--- src/rtl/qpu_exu_evt_sched.sv ---
// -----------------------------------------------------------------------------
// qpu_exu_evt_sched
//
// Timed event scheduler behind the execute-unit write-back ports. Time-point
// write-backs (twbck) set the current time point. Each event write-back
// (ewbck) is stamped with that time point and queued. The queue head is
// released to the quantum event output stage once the free-running system
// timer has reached its stamp. Events that go out after their stamp are
// flagged and counted.
//
// Ports:
//   clk, rst_n       core clock, asynchronous active-low reset
//   twbck_i_*        time-point write-back (valid/ready/data), always ready
//   ewbck_i_*        event write-back (valid/ready/data/oprand)
//   flush_i          drops every queued event and masks this cycle's push/pop
//   evt_o_*          head event (valid/ready/data/oprand/time/late)
//   sys_time_o       free-running system timer
//   late_cnt_o       saturating count of late-issued events
//   sched_empty/full queue status
// -----------------------------------------------------------------------------
module qpu_exu_evt_sched #(
  parameter int unsigned TIME_W = 32,
  parameter int unsigned EVT_W  = 21,
  parameter int unsigned OPR_W  = 3,
  parameter int unsigned DEPTH  = 4
) (
  input  logic              clk,
  input  logic              rst_n,
  // time-point write-back
  input  logic              twbck_i_valid,
  output logic              twbck_i_ready,
  input  logic [TIME_W-1:0] twbck_i_data,
  // event write-back
  input  logic              ewbck_i_valid,
  output logic              ewbck_i_ready,
  input  logic [EVT_W-1:0]  ewbck_i_data,
  input  logic [OPR_W-1:0]  ewbck_i_oprand,
  // pipeline flush
  input  logic              flush_i,
  // event output
  output logic              evt_o_valid,
  input  logic              evt_o_ready,
  output logic [EVT_W-1:0]  evt_o_data,
  output logic [OPR_W-1:0]  evt_o_oprand,
  output logic [TIME_W-1:0] evt_o_time,
  output logic              evt_o_late,
  // status
  output logic [TIME_W-1:0] sys_time_o,
  output logic [7:0]        late_cnt_o,
  output logic              sched_empty,
  output logic              sched_full
);

  localparam int unsigned PtrW = $clog2(DEPTH);
  localparam int unsigned CntW = $clog2(DEPTH + 1);
  localparam logic [CntW-1:0] CntFull = CntW'(DEPTH);

  // ---------------------------------------------------------------------------
  // State
  // ---------------------------------------------------------------------------
  logic [TIME_W-1:0] sys_time_q, sys_time_d;
  logic [TIME_W-1:0] tp_q, tp_d;
  logic [PtrW-1:0]   wptr_q, wptr_d;
  logic [PtrW-1:0]   rptr_q, rptr_d;
  logic [CntW-1:0]   cnt_q, cnt_d;
  logic [7:0]        late_cnt_q, late_cnt_d;

  // Queue storage needs no reset: its contents are only visible when cnt_q != 0.
  logic [TIME_W-1:0] mem_time [DEPTH];
  logic [EVT_W-1:0]  mem_data [DEPTH];
  logic [OPR_W-1:0]  mem_opr  [DEPTH];

  // ---------------------------------------------------------------------------
  // Datapath
  // ---------------------------------------------------------------------------
  logic [TIME_W-1:0] tp_eff;
  logic              empty, full;
  logic              push, pop;
  logic [TIME_W-1:0] head_time;
  logic [TIME_W-1:0] diff;
  logic              due, late;

  assign empty = (cnt_q == '0);
  assign full  = (cnt_q == CntFull);

  // A twbck in the same cycle as an ewbck stamps that event directly.
  assign tp_eff = twbck_i_valid ? twbck_i_data : tp_q;

  assign push = ewbck_i_valid & ~full & ~flush_i;

  // Modular distance from the head stamp to now. The head counts as due while
  // it lies in the past half of the time range, which keeps wrap-around safe.
  assign head_time = mem_time[rptr_q];
  assign diff      = sys_time_q - head_time;
  assign due       = ~diff[TIME_W-1];
  assign late      = due & (diff != '0);

  assign pop = evt_o_valid & evt_o_ready;

  // ---------------------------------------------------------------------------
  // Outputs
  // ---------------------------------------------------------------------------
  assign twbck_i_ready = 1'b1;
  assign ewbck_i_ready = ~full;
  assign sched_empty   = empty;
  assign sched_full    = full;
  assign sys_time_o    = sys_time_q;
  assign late_cnt_o    = late_cnt_q;

  assign evt_o_valid  = ~empty & due & ~flush_i;
  assign evt_o_late   = evt_o_valid & late;
  assign evt_o_data   = empty ? '0 : mem_data[rptr_q];
  assign evt_o_oprand = empty ? '0 : mem_opr[rptr_q];
  assign evt_o_time   = empty ? '0 : head_time;

  // ---------------------------------------------------------------------------
  // Next state
  // ---------------------------------------------------------------------------
  always_comb begin
    sys_time_d = sys_time_q + TIME_W'(1);
    tp_d       = twbck_i_valid ? twbck_i_data : tp_q;
    wptr_d     = wptr_q;
    rptr_d     = rptr_q;
    cnt_d      = cnt_q;
    late_cnt_d = late_cnt_q;

    if (push) begin
      wptr_d = wptr_q + PtrW'(1);
    end

    if (flush_i) begin
      // Push is masked this cycle, so wptr_q is already the final tail.
      rptr_d = wptr_q;
      cnt_d  = '0;
    end else begin
      if (pop) begin
        rptr_d = rptr_q + PtrW'(1);
      end
      case ({push, pop})
        2'b10:   cnt_d = cnt_q + CntW'(1);
        2'b01:   cnt_d = cnt_q - CntW'(1);
        default: cnt_d = cnt_q;
      endcase
    end

    if (pop && late && (late_cnt_q != 8'hFF)) begin
      late_cnt_d = late_cnt_q + 8'd1;
    end
  end

  // ---------------------------------------------------------------------------
  // Registers
  // ---------------------------------------------------------------------------
  always_ff @(posedge clk or negedge rst_n) begin
    if (!rst_n) begin
      sys_time_q <= '0;
      tp_q       <= '0;
      wptr_q     <= '0;
      rptr_q     <= '0;
      cnt_q      <= '0;
      late_cnt_q <= '0;
    end else begin
      sys_time_q <= sys_time_d;
      tp_q       <= tp_d;
      wptr_q     <= wptr_d;
      rptr_q     <= rptr_d;
      cnt_q      <= cnt_d;
      late_cnt_q <= late_cnt_d;
    end
  end

  always_ff @(posedge clk) begin
    if (push) begin
      mem_time[wptr_q] <= tp_eff;
      mem_data[wptr_q] <= ewbck_i_data;
      mem_opr[wptr_q]  <= ewbck_i_oprand;
    end
  end

endmodule

--- config.mk ---
export PLATFORM = asap7
export DESIGN_NAME = qpu_exu_evt_sched
export DESIGN_NICKNAME = d
export VERILOG_FILES = /design/src/rtl/qpu_exu_evt_sched.sv
export SDC_FILE = /design/constraint.sdc
export NUM_CORES = 1
export LEC_CHECK = 0
export BUFFER_PORTS_ARGS = -buffer_cell BUFx4_ASAP7_75t_R
export CORE_MARGIN = 1
export CORE_UTILIZATION = 61
export CORNER = BC
export DETAILED_ROUTE_END_ITERATION = 7
export PLACE_DENSITY_LB_ADDON = 0.15
export SYNTH_ARGS = -nofsm -noshare
export SYNTH_HDL_FRONTEND = slang
export SYNTH_SLANG_ARGS = --single-unit
--- constraint.sdc ---
# times in ps, capacitances in fF
create_clock -name clk -period 685 [get_ports clk]
set_input_delay 137 -clock clk [delete_from_list [all_inputs] [get_ports clk]]
set_output_delay 137 -clock clk [all_outputs]
set_load 1 [all_outputs]
After elaboration in Yosys (flattened, before gate mapping)
Memory sizes are Yosys's and may differ from the RTL's. Index checks and enable logic that the tools add are counted.

$add $sub $neg: 7. Equal/unequal tests: 4. Multiplexer cells: 10. Bitwise logic cells: 11. Reduce and logical (&&, ||, !) cells: 6.

Operators by type and width (count): two-way mux 32 bit (2); adder 32 x 1 -> 32 bit (second input constant) (1); nonzero test 32 bit (1); subtractor 32 bit (1); two-way mux 21 bit (1); adder 8 x 1 -> 8 bit (second input constant) (1); != test 8 bit (second input constant) (1); bitwise AND 1 bit (7); two-way mux 3 bit (2); one-hot mux 3 bit (2 select lines) (1); adder 2 x 1 -> 2 bit (second input constant) (2); two-way mux 2 bit (2); inverter 1 bit (4); adder 3 x 1 -> 3 bit (second input constant) (1); == test 3 bit (second input constant) (1); zero test 3 bit (1); nonzero test 3 bit (1); subtractor 3 x 1 -> 3 bit (second input constant) (1); == test 2 x 1 -> 1 bit (second input constant) (1); == test 2 bit (second input constant) (1); logical AND 1 bit (2); two-way mux 1 bit (2); nonzero test 2 bit (1).

Bits in registers: 79. Memory bits (writable): 224. Logic and storage cells: 47. Memories: 3.

Memory list: mem_time (words 4, bits a word 32, rd ports 1, clocked after Yosys merged registers in 0, wr ports 1, RTL line 69) `logic [TIME_W-1:0] mem_time [DEPTH];`; mem_data (words 4, bits a word 21, rd ports 1, clocked after Yosys merged registers in 0, wr ports 1, RTL line 70) `logic [EVT_W-1:0] mem_data [DEPTH];`; mem_opr (words 4, bits a word 3, rd ports 1, clocked after Yosys merged registers in 0, wr ports 1, RTL line 71) `logic [OPR_W-1:0] mem_opr [DEPTH];`.

Depth between registers and ports, before layout
Gate-level depths: netlist of run 1. An unclocked memory read counts as a cell.

Depth in word-level cells: 9. Mapped depth: 17. Gate-level depth less buffers: 13.

Worst setup path before layout of run 1
Ideal clock, no wire load.

Path kind: register to output. From: reg rptr_q[0]. To: out evt_o_late. Arrival time: 403.8 ps. Required time: 548.0 ps. Setup slack: 144.2 ps. Stages on the path, launching flop included: 17. Path buffers: 3. Cell sequence: DFFASRHQNx1 > BUFx2 > BUFx2 > BUFx2 > AND2x2 > AO211x2 > NAND2x1 > XNOR2x2 > OR4x1 > OR5x1 > OA211x2 > AND3x1 > INVx1 > AND5x1 > AND5x1 > NAND2x1 > AND2x2.

Cells in the longest elaborated chain, start to end: 6.

RTL lines: start: declaration (RTL line 64) `logic [PtrW-1:0] rptr_q, rptr_d;`; start signal: assignment (RTL line 166) `rptr_q <= rptr_d;`; memory (4 x 32 bit) (*); subtractor 32 bit (*) (RTL line 94) `assign diff = sys_time_q - head_time;`; branches (longest 3 deep; another with nonzero test 32 bit); bitwise AND 1 bit (*) (RTL line 111) `assign evt_o_late = evt_o_valid & late;`; end: declaration (RTL line 46) `output logic evt_o_late,`.

Every way passes the cells marked *.

Final worst setup path of run 1
Same ends and word-level chain as after synthesis.

==> impl_results.md, run 1 <==
- Avg Cell Area, Syn: 0.129 um^2
- Post-DRT Antenna Nets: 0
- Hold WC Path Type: reg -> reg
- Setup TNS: 0 ps
- Mapped Area: 247 um^2
- Pwr Density: about 15000 mW/mm^2
- Sequential cell area: around 95 um^2
- WP data arrival: roughly 530 ps
- Largest area contributor in the netlist: DFFHQNx1
- Antenna diode count: 0
- Outcome: finished clean
- Number of synthesized register bits: 303
- Initial Utilization: about three fifths
- Inserted Clock Buffers: 36
- Number of core rows: 74
- Nets: 2127
- Global-route wire length before repair: ~8000 um
- CTS tree: done
- Main combinational cell family by area after synthesis: simple AND/OR/NAND/NOR gates
- Placed wire-length estimate: ~3600 um
- CTS sink cnt: 303
- Fin cells: between 2k and 2.5k
- Core area: about 400 um^2
- Simple-gate share of the synthesized area: around a quarter
- RSZ-0062 raised after global routing: no
- Netlist cell types: between 40 and 50
- CP Launch Type: flop
- Vias in the first global route: 15.7k
- Synth Warn #: 1
- DR pass1 iterations: 4
- Register clock-pin slew on the reported worst setup and hold paths: 12 ps
- Port bufs: about 160
- Xor and xnor area share after synthesis: 4.10%
- Top-count cell post-synth: AO21x1
- Async set-reset flop share out of synthesis: 26.1%
- Slowest stage delay, CP: 54 ps
- Routed WL per cell: roughly 2.3 um
- Top-area cell type share of the netlist area: around a quarter
- Final min period: ~670 ps
- H-tree levels: 2
- Largest net degree at the start of global routing: 140
- Max Cap Viol: 0
- DR vias: ~17k
- Drt drc: 0
- Complex-gate fraction of the synthesized area: 23.9%
- Post-Layout Inst Area: ~270 um^2
- Worst slew pin tran: 255 ps
- Top cells by count, synth: AO21x1, DFFHQNx1, NAND2x1, INVx1, AND2x2
- Final hold violations: 0
- RePlAce Congestion: about 0.62
- Slowest cell on the critical path: DFFASRHQNx1
- Worst VDD drop: around 3.8 mV
- Final setup viols: 0
- Leak Pwr: 170 nW
- Share of cells above drive strength 1: roughly 40%
- IO Pins: 164
- Die ar.: between 400 and 500 um^2
- Placement Cell Area: 262 um^2
- Clock tree buffer depth: 3
- Post-synthesis sequential area ratio: roughly 39%
- Gr ovfl total: 0
- Slew margin rel.: about a fifth
- Via density: 7.76
- Layout area overhead: 10.6%
- CTS root buf: BUFx4
- Worst skew pair latency: around 76 ps
- CP Class: reg -> out
- Placed instance count: around 2.2k
- WL final: slightly above 5000 um
- Die Y: about 22 um
- Synth Flop Type: DFFHQNx1
- # fillers: between 2k and 2.5k
- Area contributors post-synth: DFFHQNx1, DFFASRHQNx1, AO21x1, NAND2x1, OA21x2
- Crit path cell chain: BUFx24 > AND2x4 > AO211x2 > AND3x2 > OR4x1 > OR3x1 > OR2x2 > OA221x2 > OA21x2 > XNOR2x2 > AND4x1 > AND5x2 > NAND2x1 > AND2x2 > BUFx4
- Multi-input combinational cell area: 136 um^2
- Adder-Cell Fraction of Synth Area: roughly 1.4%
- CP required: 548 ps
- GRT Util Overall: between 10 and 15%
- Die Wd: between 20 and 25 um
- Clock skew: ~6 ps
- Crit. End Element: primary output
- Worst-path fanout max: 70
- Peak Freq: approximately 1500 MHz
- Period utilization: a little over nine tenths
- DR iter-0 viols: ~460
- Final number of max-transition violations: 0
- Mapped Cells: 1916
-- cells in the final DEF (no fill, tap or decap), types with 6 or more instances in the layout --
master,synthesis,layout
AO21x1,226,226
BUFx4,0,169
OR3x1,39,39
OAI21x1,26,26
AOI211x1,6,6
BUFx2,142,19
BUFx3,5,14
MAJx2,26,26
OR2x2,36,36
INVx1,156,154
XNOR2x2,57,57
AND2x2,154,150
NOR3x1,14,14
OA21x2,136,136
OR3x2,6,6
NAND3x1,13,13
TIEHIx1,1,80
OA211x2,107,107
OR5x1,8,8
OR4x1,24,24
AOI21x1,11,11
AO211x2,19,19
BUFx8,0,34
DFFHQNx1,224,224
NAND2x2,0,10
NAND2x1,184,174
AND4x1,13,13
AND3x1,20,17
NOR2x1,146,146
DFFASRHQNx1,79,79
-- critical path, delay by kind of cell (launching register included) --
kind            cells  cell delay, ps
simple gates        9             220
flops               1              54
buf+inv             2              47
xor+xnor            1              21
compound gates      3              75
-- path summary, 6_finish.rpt --
kind | startpoint | endpoint | slack, ps | cells past startpoint
hold reg to reg | mem_time[1][12] | mem_time[1][12] | 41 | 1
hold / removal | mem_time[1][12] | mem_time[1][12] | 41 | 1
setup / recovery | rptr_q[0] | evt_o_late | 14 | 15
min in group asynchronous | rst_n | late_cnt_o[4] | 84 | 1
max in group asynchronous | rst_n | tp_q[4] | 540 | 1
setup reg to reg | sys_time_o[2] | sys_time_o[31] | 176 | 13
-- power by group --
part	internal (W)	switching, W	leakage [nW]
clock network	0.000323	0.000243	7.57
logic	0.00115	0.00106	119
registers	0.00112	0.000180	43.2
total	0.00260	0.00148	170
-- state kept, by name, indices dropped and copies added (netlist names) --
register    flops
sys_time_o     32
late_cnt_o      8
cnt_q           3
rptr_q          2
wptr_q          2
mem_data       84
mem_time      128
tp_q           32
mem_opr        12
-- through the flow --
step / util (%) / power, W / worst slack [ps] / hold WS (ps)
after CTS: 67.7 / 0.00404 / 3.11 / 40.8
after detailed placement: 65.4 / 0.00348 / 74.2 / 40.5
after floorplan: - / 0.00313 / 144 / 36.8
final: 68.2 / 0.00408 / 13.7 / 41.5
after global placement: 65.4 / 0.00346 / 80.5 / 39.8
after global routing: 68.2 / 0.00420 / 0.302 / 42.2
-- routing by layer --
| metal | track usage (%) | wire, um | up-vias |
|---|---|---|---|
| M7 | 0 | 0 | - |
| M6 | 0 | 0 | 0 |
| M5 | 2.27 | 127 | 0 |
| M4 | 3.96 | 570 | 167 |
| M3 | 25.2 | 2480 | 1089 |
| M2 | 30.3 | 2000 | 9482 |
| M1 | - | - | 6644 |
-- cell type report --
cell class                 count  share of cell area [%]
tie                           80                    1.28
tap                          148                    1.58
timing repair buffer         179                    6.84
clock buffer                  65                    3.30
inverter                     156                    2.50
clock inverter                 1                   0.128
sequential                   303                    34.8
multi-input combinational   1309                    49.6
-- cell families after synthesis --
kind of cell,Yosys count
XOR/XNOR,63
other,1
buffers and inverters,303
AO/OA/AOI/OAI,551
AND/OR/NAND/NOR,669
adder cells (fa/ha/maj),26
flip-flops,303
-- timing repair --
item,in CTS,in global routing
gates cloned,0,1
pin swaps,0,9
setup buffers,0,2
endpoints found under the setup margin,1,1
hold buffers,0,0
gates resized for setup,1,22
Note: power is estimated with default switching activity, not from simulation.
==> inputs of run 2 (changes only) <==
==> constraint.sdc (replaced) <==
# times in ps, capacitances in fF
create_clock -name clk -period 685 [get_ports clk]
set_input_delay 34.25 -clock clk [delete_from_list [all_inputs] [get_ports clk]]
set_output_delay 34.25 -clock clk [all_outputs]
set_load 1 [all_outputs]
==> impl_results.md, run 2 (same netlist as run 1, synthesis figures left out) <==
- Outcome: complete, but fails checks
- Failing checks: max-slew violations
- RSZ-0062 raised after global routing: no
- CTS sink cnt: slightly above 300
- Worst VDD drop: 6.44 mV
- Highest Signal Layer: M6
- CTS root buf: BUFx4
- DRT M2 WL: 2010 um
- Commonest non-fill, non-tap cell in the layout: AO21x1
- Inserted Clock Buffers: 37
- WP data arrival: 632 ps
- Peak Freq: ~1500 MHz
- Placement Cell Area: 262 um^2
- Slew margin rel.: -31.1%
- Clock tree buffer depth: 3
- Nets: 2263
- Final setup viols: 0
- Largest net degree at the start of global routing: between 100 and 150
- M4 WL: ~590 um
- IO Pins: 164
- Initial Utilization: between 60 and 70%
- RePlAce Congestion: between 0.6 and 0.7
- Finished Core Util: a little over two thirds
- Sw Share: a little over a third
- Worst skew pair latency: approximately 74 ps
- Most flop-heavy register: mem_time
- Setup TNS: 0 ps
- Leading registers by flop count: mem_time x128, mem_data x84
- Max reg flops: 128
- Cell Int Power: 0.00262 W
- Final hold violations: 0
- WL M3: 2590 um
- H-tree levels: 2
- P_sw: approximately 0.0015 W
- CP required: 651 ps
- Pwr Density: ~15000 mW/mm^2
- Worst slew pin tran: around 420 ps
- WL final: 5350 um
- Vias in the first global route: roughly 16k
- Fin cells: around 2.4k
- Layout area overhead: 13.9%
- CP bufs+invs: 2
- CP Launch Type: flop
- Gr ovfl total: 0
- Final number of max-transition violations: 68
- CTS tree: done
- Post-CTS Resized: 0
- Placed instance count: 2170
- Post-Layout Inst Area: ~280 um^2
- DR pass1 iterations: 4
- Slowest cell on the critical path: AND5x1
- Clock skew: between 5 and 6 ps
- CP Class: reg -> out
- Hold WC Path Type: in -> reg
- Period utilization: between 90% and 100%
- Leak Pwr: 174 nW
- Core area: around 400 um^2
- Number of core rows: 74
- Die ar.: roughly 500 um^2
- Routed WL per cell: between 2 and 2.5 um
- Flop pwr share: around a third
- Global-route wire length before repair: roughly 8300 um
- Share of cells above drive strength 1: roughly 42%
- Worst-path fanout max: 130
- Antenna diode count: 0
- Die Wd: ~22 um
- Crit path cell chain: BUFx6f > NAND2x1 > OA211x2 > OR2x2 > XNOR2x2 > AO211x2 > AO21x1 > OA221x2 > OA21x2 > XNOR2x2 > AND4x1 > AND5x1 > NAND2x1 > AND2x2 > BUFx4
- CP top delay family: simple AND/OR/NAND/NOR gates
- DR iter-0 viols: 361
- Most frequent cells in the layout: AO21x1, DFFHQNx1, NAND2x1
- Max Cap Viol: 0
- Drt drc: 0
- DR vias: ~18k
- Register clock-pin slew on the reported worst setup and hold paths: 12 ps
- GRT Util Overall: 13.0%
- Final min period: between 600 and 700 ps
- Port bufs: ~160
- Clock network power share: ~14%
- Placed wire-length estimate: 3560 um
- Die Y: ~22 um
- Post-DRT Antenna Nets: 0
- Combinational fraction of design power: a little over half
- Crit. End Element: primary output
- Slowest stage delay, CP: just under 50 ps
- Via density: around 7.6
run 2: changes by cell type in the layout (fill, tap and decap cells not counted), sizes merged:
cell,change
INV,+6
BUF,+132
CKINVDC,-1
run 2: final cells by class:
cell class / instances / area (um^2)
Sequential cell: 303 / 95.3
Timing Repair Buffer: 314 / 27.9
Multi-Input combinational cell: 1309 / 135
Fill cell: 2141 / 120
Tap cell: 148 / 4.32
Tie cell: 80 / 3.50
Clock inverter: 6 / 0.379
Clock buffer: 62 / 9.08
Inverter: 156 / 6.84
run 2: power groups by stage:
stage | Clock (W) | Sequential, W | Combinational (W)
after floorplan | 0 | 0.00130 | 0.00183
after global placement | 0 | 0.00131 | 0.00216
after detailed placement | 0 | 0.00131 | 0.00217
after CTS | 0.000578 | 0.00129 | 0.00220
after global routing | 0.000600 | 0.00131 | 0.00231
final | 0.000576 | 0.00129 | 0.00223
run 2: metrics by stage:
step                      hold slack [ps]  total power (W)  setup slack, ps
final                                5.83          0.00410             18.9
after global routing                0.202          0.00422             24.2
after CTS                           0.101          0.00407             91.3
after detailed placement             38.7          0.00349              172
after global placement               37.8          0.00347              173
after floorplan                      17.3          0.00313              215
run 2: worst reg2reg max path, delay by kind of cell, from the launching register on:
family                    cells  stage delay [ps]
buffers and inverters         2              241
DFF                           1               49
xor gates and xnor gates      2               48
and+or+nand+nor               5              119
AOI/OAI and AO/OA             5              117
run 2: final timing paths:
check	start	endpoint	slack, ps	cells after the start
hold / removal	ewbck_i_data[14]	mem_data[1][14]	6	4
setup / recovery	rptr_q[0]	evt_o_late	19	15
min in group asynchronous	rst_n	cnt_q[2]	9	3
setup reg to reg	rptr_q[0]	cnt_q[1]	97	14
max in group asynchronous	rst_n	sys_time_o[31]	617	4
hold reg to reg	mem_time[1][12]	mem_time[1][12]	39	1
run 2: per-layer routing:
| metal | track usage [%] | up-vias |
|---|---|---|
| M7 | 0 | - |
| M6 | 0 | 0 |
| M5 | 3.00 | 4 |
| M4 | 3.17 | 174 |
| M3 | 26.8 | 1166 |
| M2 | 30.6 | 9768 |
| M1 | - | 6916 |
run 2: repair_timing:
| action | in CTS | in global routing |
|---|---|---|
| endpoints found under the hold margin | 242 | 18 |
| setup buffers | 0 | 0 |
| hold buffers | 129 | 11 |
==> inputs of run 3 (changes only) <==
Settings changed: CORE_ASPECT_RATIO from default to 1.2, PLACE_DENSITY_LB_ADDON 0.15 to 0.2.
==> impl_results.md, run 3 (same netlist as run 1, synthesis figures left out) <==
- CTS root buf: BUFx8
- CTS tree: done
- GRT Util Overall: approximately an eighth
- WL final: 5140 um
- Peak Freq: between 1500 and 2000 MHz
- Antenna diode count: 0
- Die Y: between 20 and 25 um
- Setup crit end: evt_o_late
- Placed wire-length estimate: approximately 3500 um
- Most frequent cells in the layout: AO21x1, DFFHQNx1, NAND2x1
- Post-Layout Inst Area: roughly 280 um^2
- Crit path top cell by count: AND2x2
- WP data arrival: 564 ps
- H-tree levels: 1
- Hold WC Path Type: in -> reg
- Final setup viols: 0
- Number of core rows: 81
- CP bufs+invs: 2
- DR vias: about 17k
- Slowest cell on the critical path: AND5x1
- Vias in the first global route: between 15k and 20k
- Slowest stage delay, CP: 49 ps
- Crit path from: rptr_q[0]
- DR iter-0 viols: 470
- CP Launch Type: flop
- WL M3: 2550 um
- Via density: 7.57
- Layout area overhead: 11.6%
- CTS sink cnt: slightly above 300
- Setup TNS: 0 ps
- RePlAce Congestion: approximately 0.57
- Max Cap Viol: 0
- M4 WL: 564 um
- Period utilization: 87.4%
- Hold_sp: twbck_i_data[23]
- Drt drc: 0
- DRT M2 WL: 1920 um
- CP top delay family: simple AND/OR/NAND/NOR gates
- Slew margin rel.: about 8.7%
- Inserted Clock Buffers: 17
- Post-CTS Resized: 0
- Final hold violations: 0
- Pwr Density: 14500 mW/mm^2
- Most flop-heavy register: mem_time
- Leak Pwr: approximately 170 nW
- Nets: 2191
- Leading registers by flop count: mem_time x128, mem_data x84
- Crit. End Element: primary output
- Worst-path fanout max: roughly 130
- Worst VDD drop: about 4.7 mV
- Crit path cell chain: BUFx6f > AND2x2 > AO211x2 > AND3x1 > OR4x1 > OR3x1 > OR2x2 > OA221x2 > OA21x2 > XNOR2x2 > AND4x1 > AND5x1 > NAND2x1 > AND2x2 > BUFx4
- Worst slew pin tran: 292 ps
- Die Wd: about 20 um
- Max reg flops: between 100 and 150
- Placement Cell Area: ~260 um^2
- Share of cells above drive strength 1: about two fifths
- Outcome: finished clean
- Port bufs: roughly 160
- Clock skew: approximately 8.2 ps
- Setup Buffers After CTS: 0
- R2R Setup Slk: between 150 and 200 ps
- Die ar.: 490 um^2
- Reg2reg path depth: 14
- Global-route wire length before repair: between 8000 and 9000 um
- Gr ovfl total: 0
- IO Pins: 164
- RSZ-0062 raised after global routing: no
- Post-DRT Antenna Nets: 0
- RR Startpoint: rptr_q[0]
- Commonest non-fill, non-tap cell in the layout: AO21x1
- Crit path depth: 15
- Final number of max-transition violations: 0
- Largest net degree at the start of global routing: roughly 130
- Initial Utilization: about three fifths
- Register clock-pin slew on the reported worst setup and hold paths: 18 ps
- Worst skew pair latency: a little under 70 ps
- Clock tree buffer depth: 3
- Final min period: 599 ps
- Core area: between 400 and 500 um^2
- CP required: 651 ps
- Crit Reg-Reg Endpoint: late_cnt_o[1]
- CP Class: reg -> out
- Routed WL per cell: ~2.2 um
- DR pass1 iterations: 4
[run 3: timing repair]
| action | CTS | global route |
|---|---|---|
| hold buffers | 81 | 5 |
| endpoints found under the setup margin | 0 | 0 |
| endpoints found under the hold margin | 137 | 5 |
[run 3: tightest hold or removal path: cells and delay by family]
family	cells	cell delay (ps)
AO/OA/AOI/OAI	1	20
buffers and inverters	2	27
[run 3: report_power, final]
part | switching [W] | internal (W)
clock | 0.000244 | 0.000258
sequential | 0.000173 | 0.00112
combinational | 0.00106 | 0.00114
[run 3: metrics by stage]
| stage | hold WS, ps | power, W | utilization, % | setup WS [ps] | std cells |
|---|---|---|---|---|---|
| finish | 1.01 | 0.00400 | 69.0 | 86.3 | 2301 |
| detailed placement | 39.2 | 0.00348 | 65.6 | 171 | 2186 |
| global route | 0.299 | 0.00411 | 69.0 | 81.0 | 2301 |
| CTS | 0.000930 | 0.00399 | 68.9 | 101 | 2296 |
| global placement | 37.9 | 0.00346 | 65.6 | 178 | 2186 |
| floorplan | 17.3 | 0.00313 | - | 215 | 1995 |
[run 3: area by class of cell]
class                      instances  area (um^2)
clock buffer                      23         6.14
clock inverter                     6         1.02
fill                            2088          124
inverter                         156         6.82
multi-input combinational       1309          135
sequential                       303         95.3
tap                              162         4.72
tie                               80         3.50
timing repair buffer             262         24.1
[run 3: how the worst min path moves through the flow]
stage	to	slack, ps	depth (start not counted)
6_report	tp_q[23]	1	3
5_1_grt	mem_opr[0][2]	0.3	3
4_1_cts	mem_data[0][3]	0.0009	3
3_5_place_dp	mem_time[1][12]	39	1
3_3_place_gp	mem_time[1][12]	38	1
2_1_floorplan	cnt_q[0]	17	0
[run 3: per-layer routing]
| metal | global-route usage [%] | up-vias |
|---|---|---|
| M1 | - | 6754 |
| M7 | 0 | - |
| M6 | 0 | 2 |
| M4 | 2.70 | 104 |
| M2 | 29.5 | 9510 |
| M5 | 2.01 | 2 |
| M3 | 26.4 | 1054 |
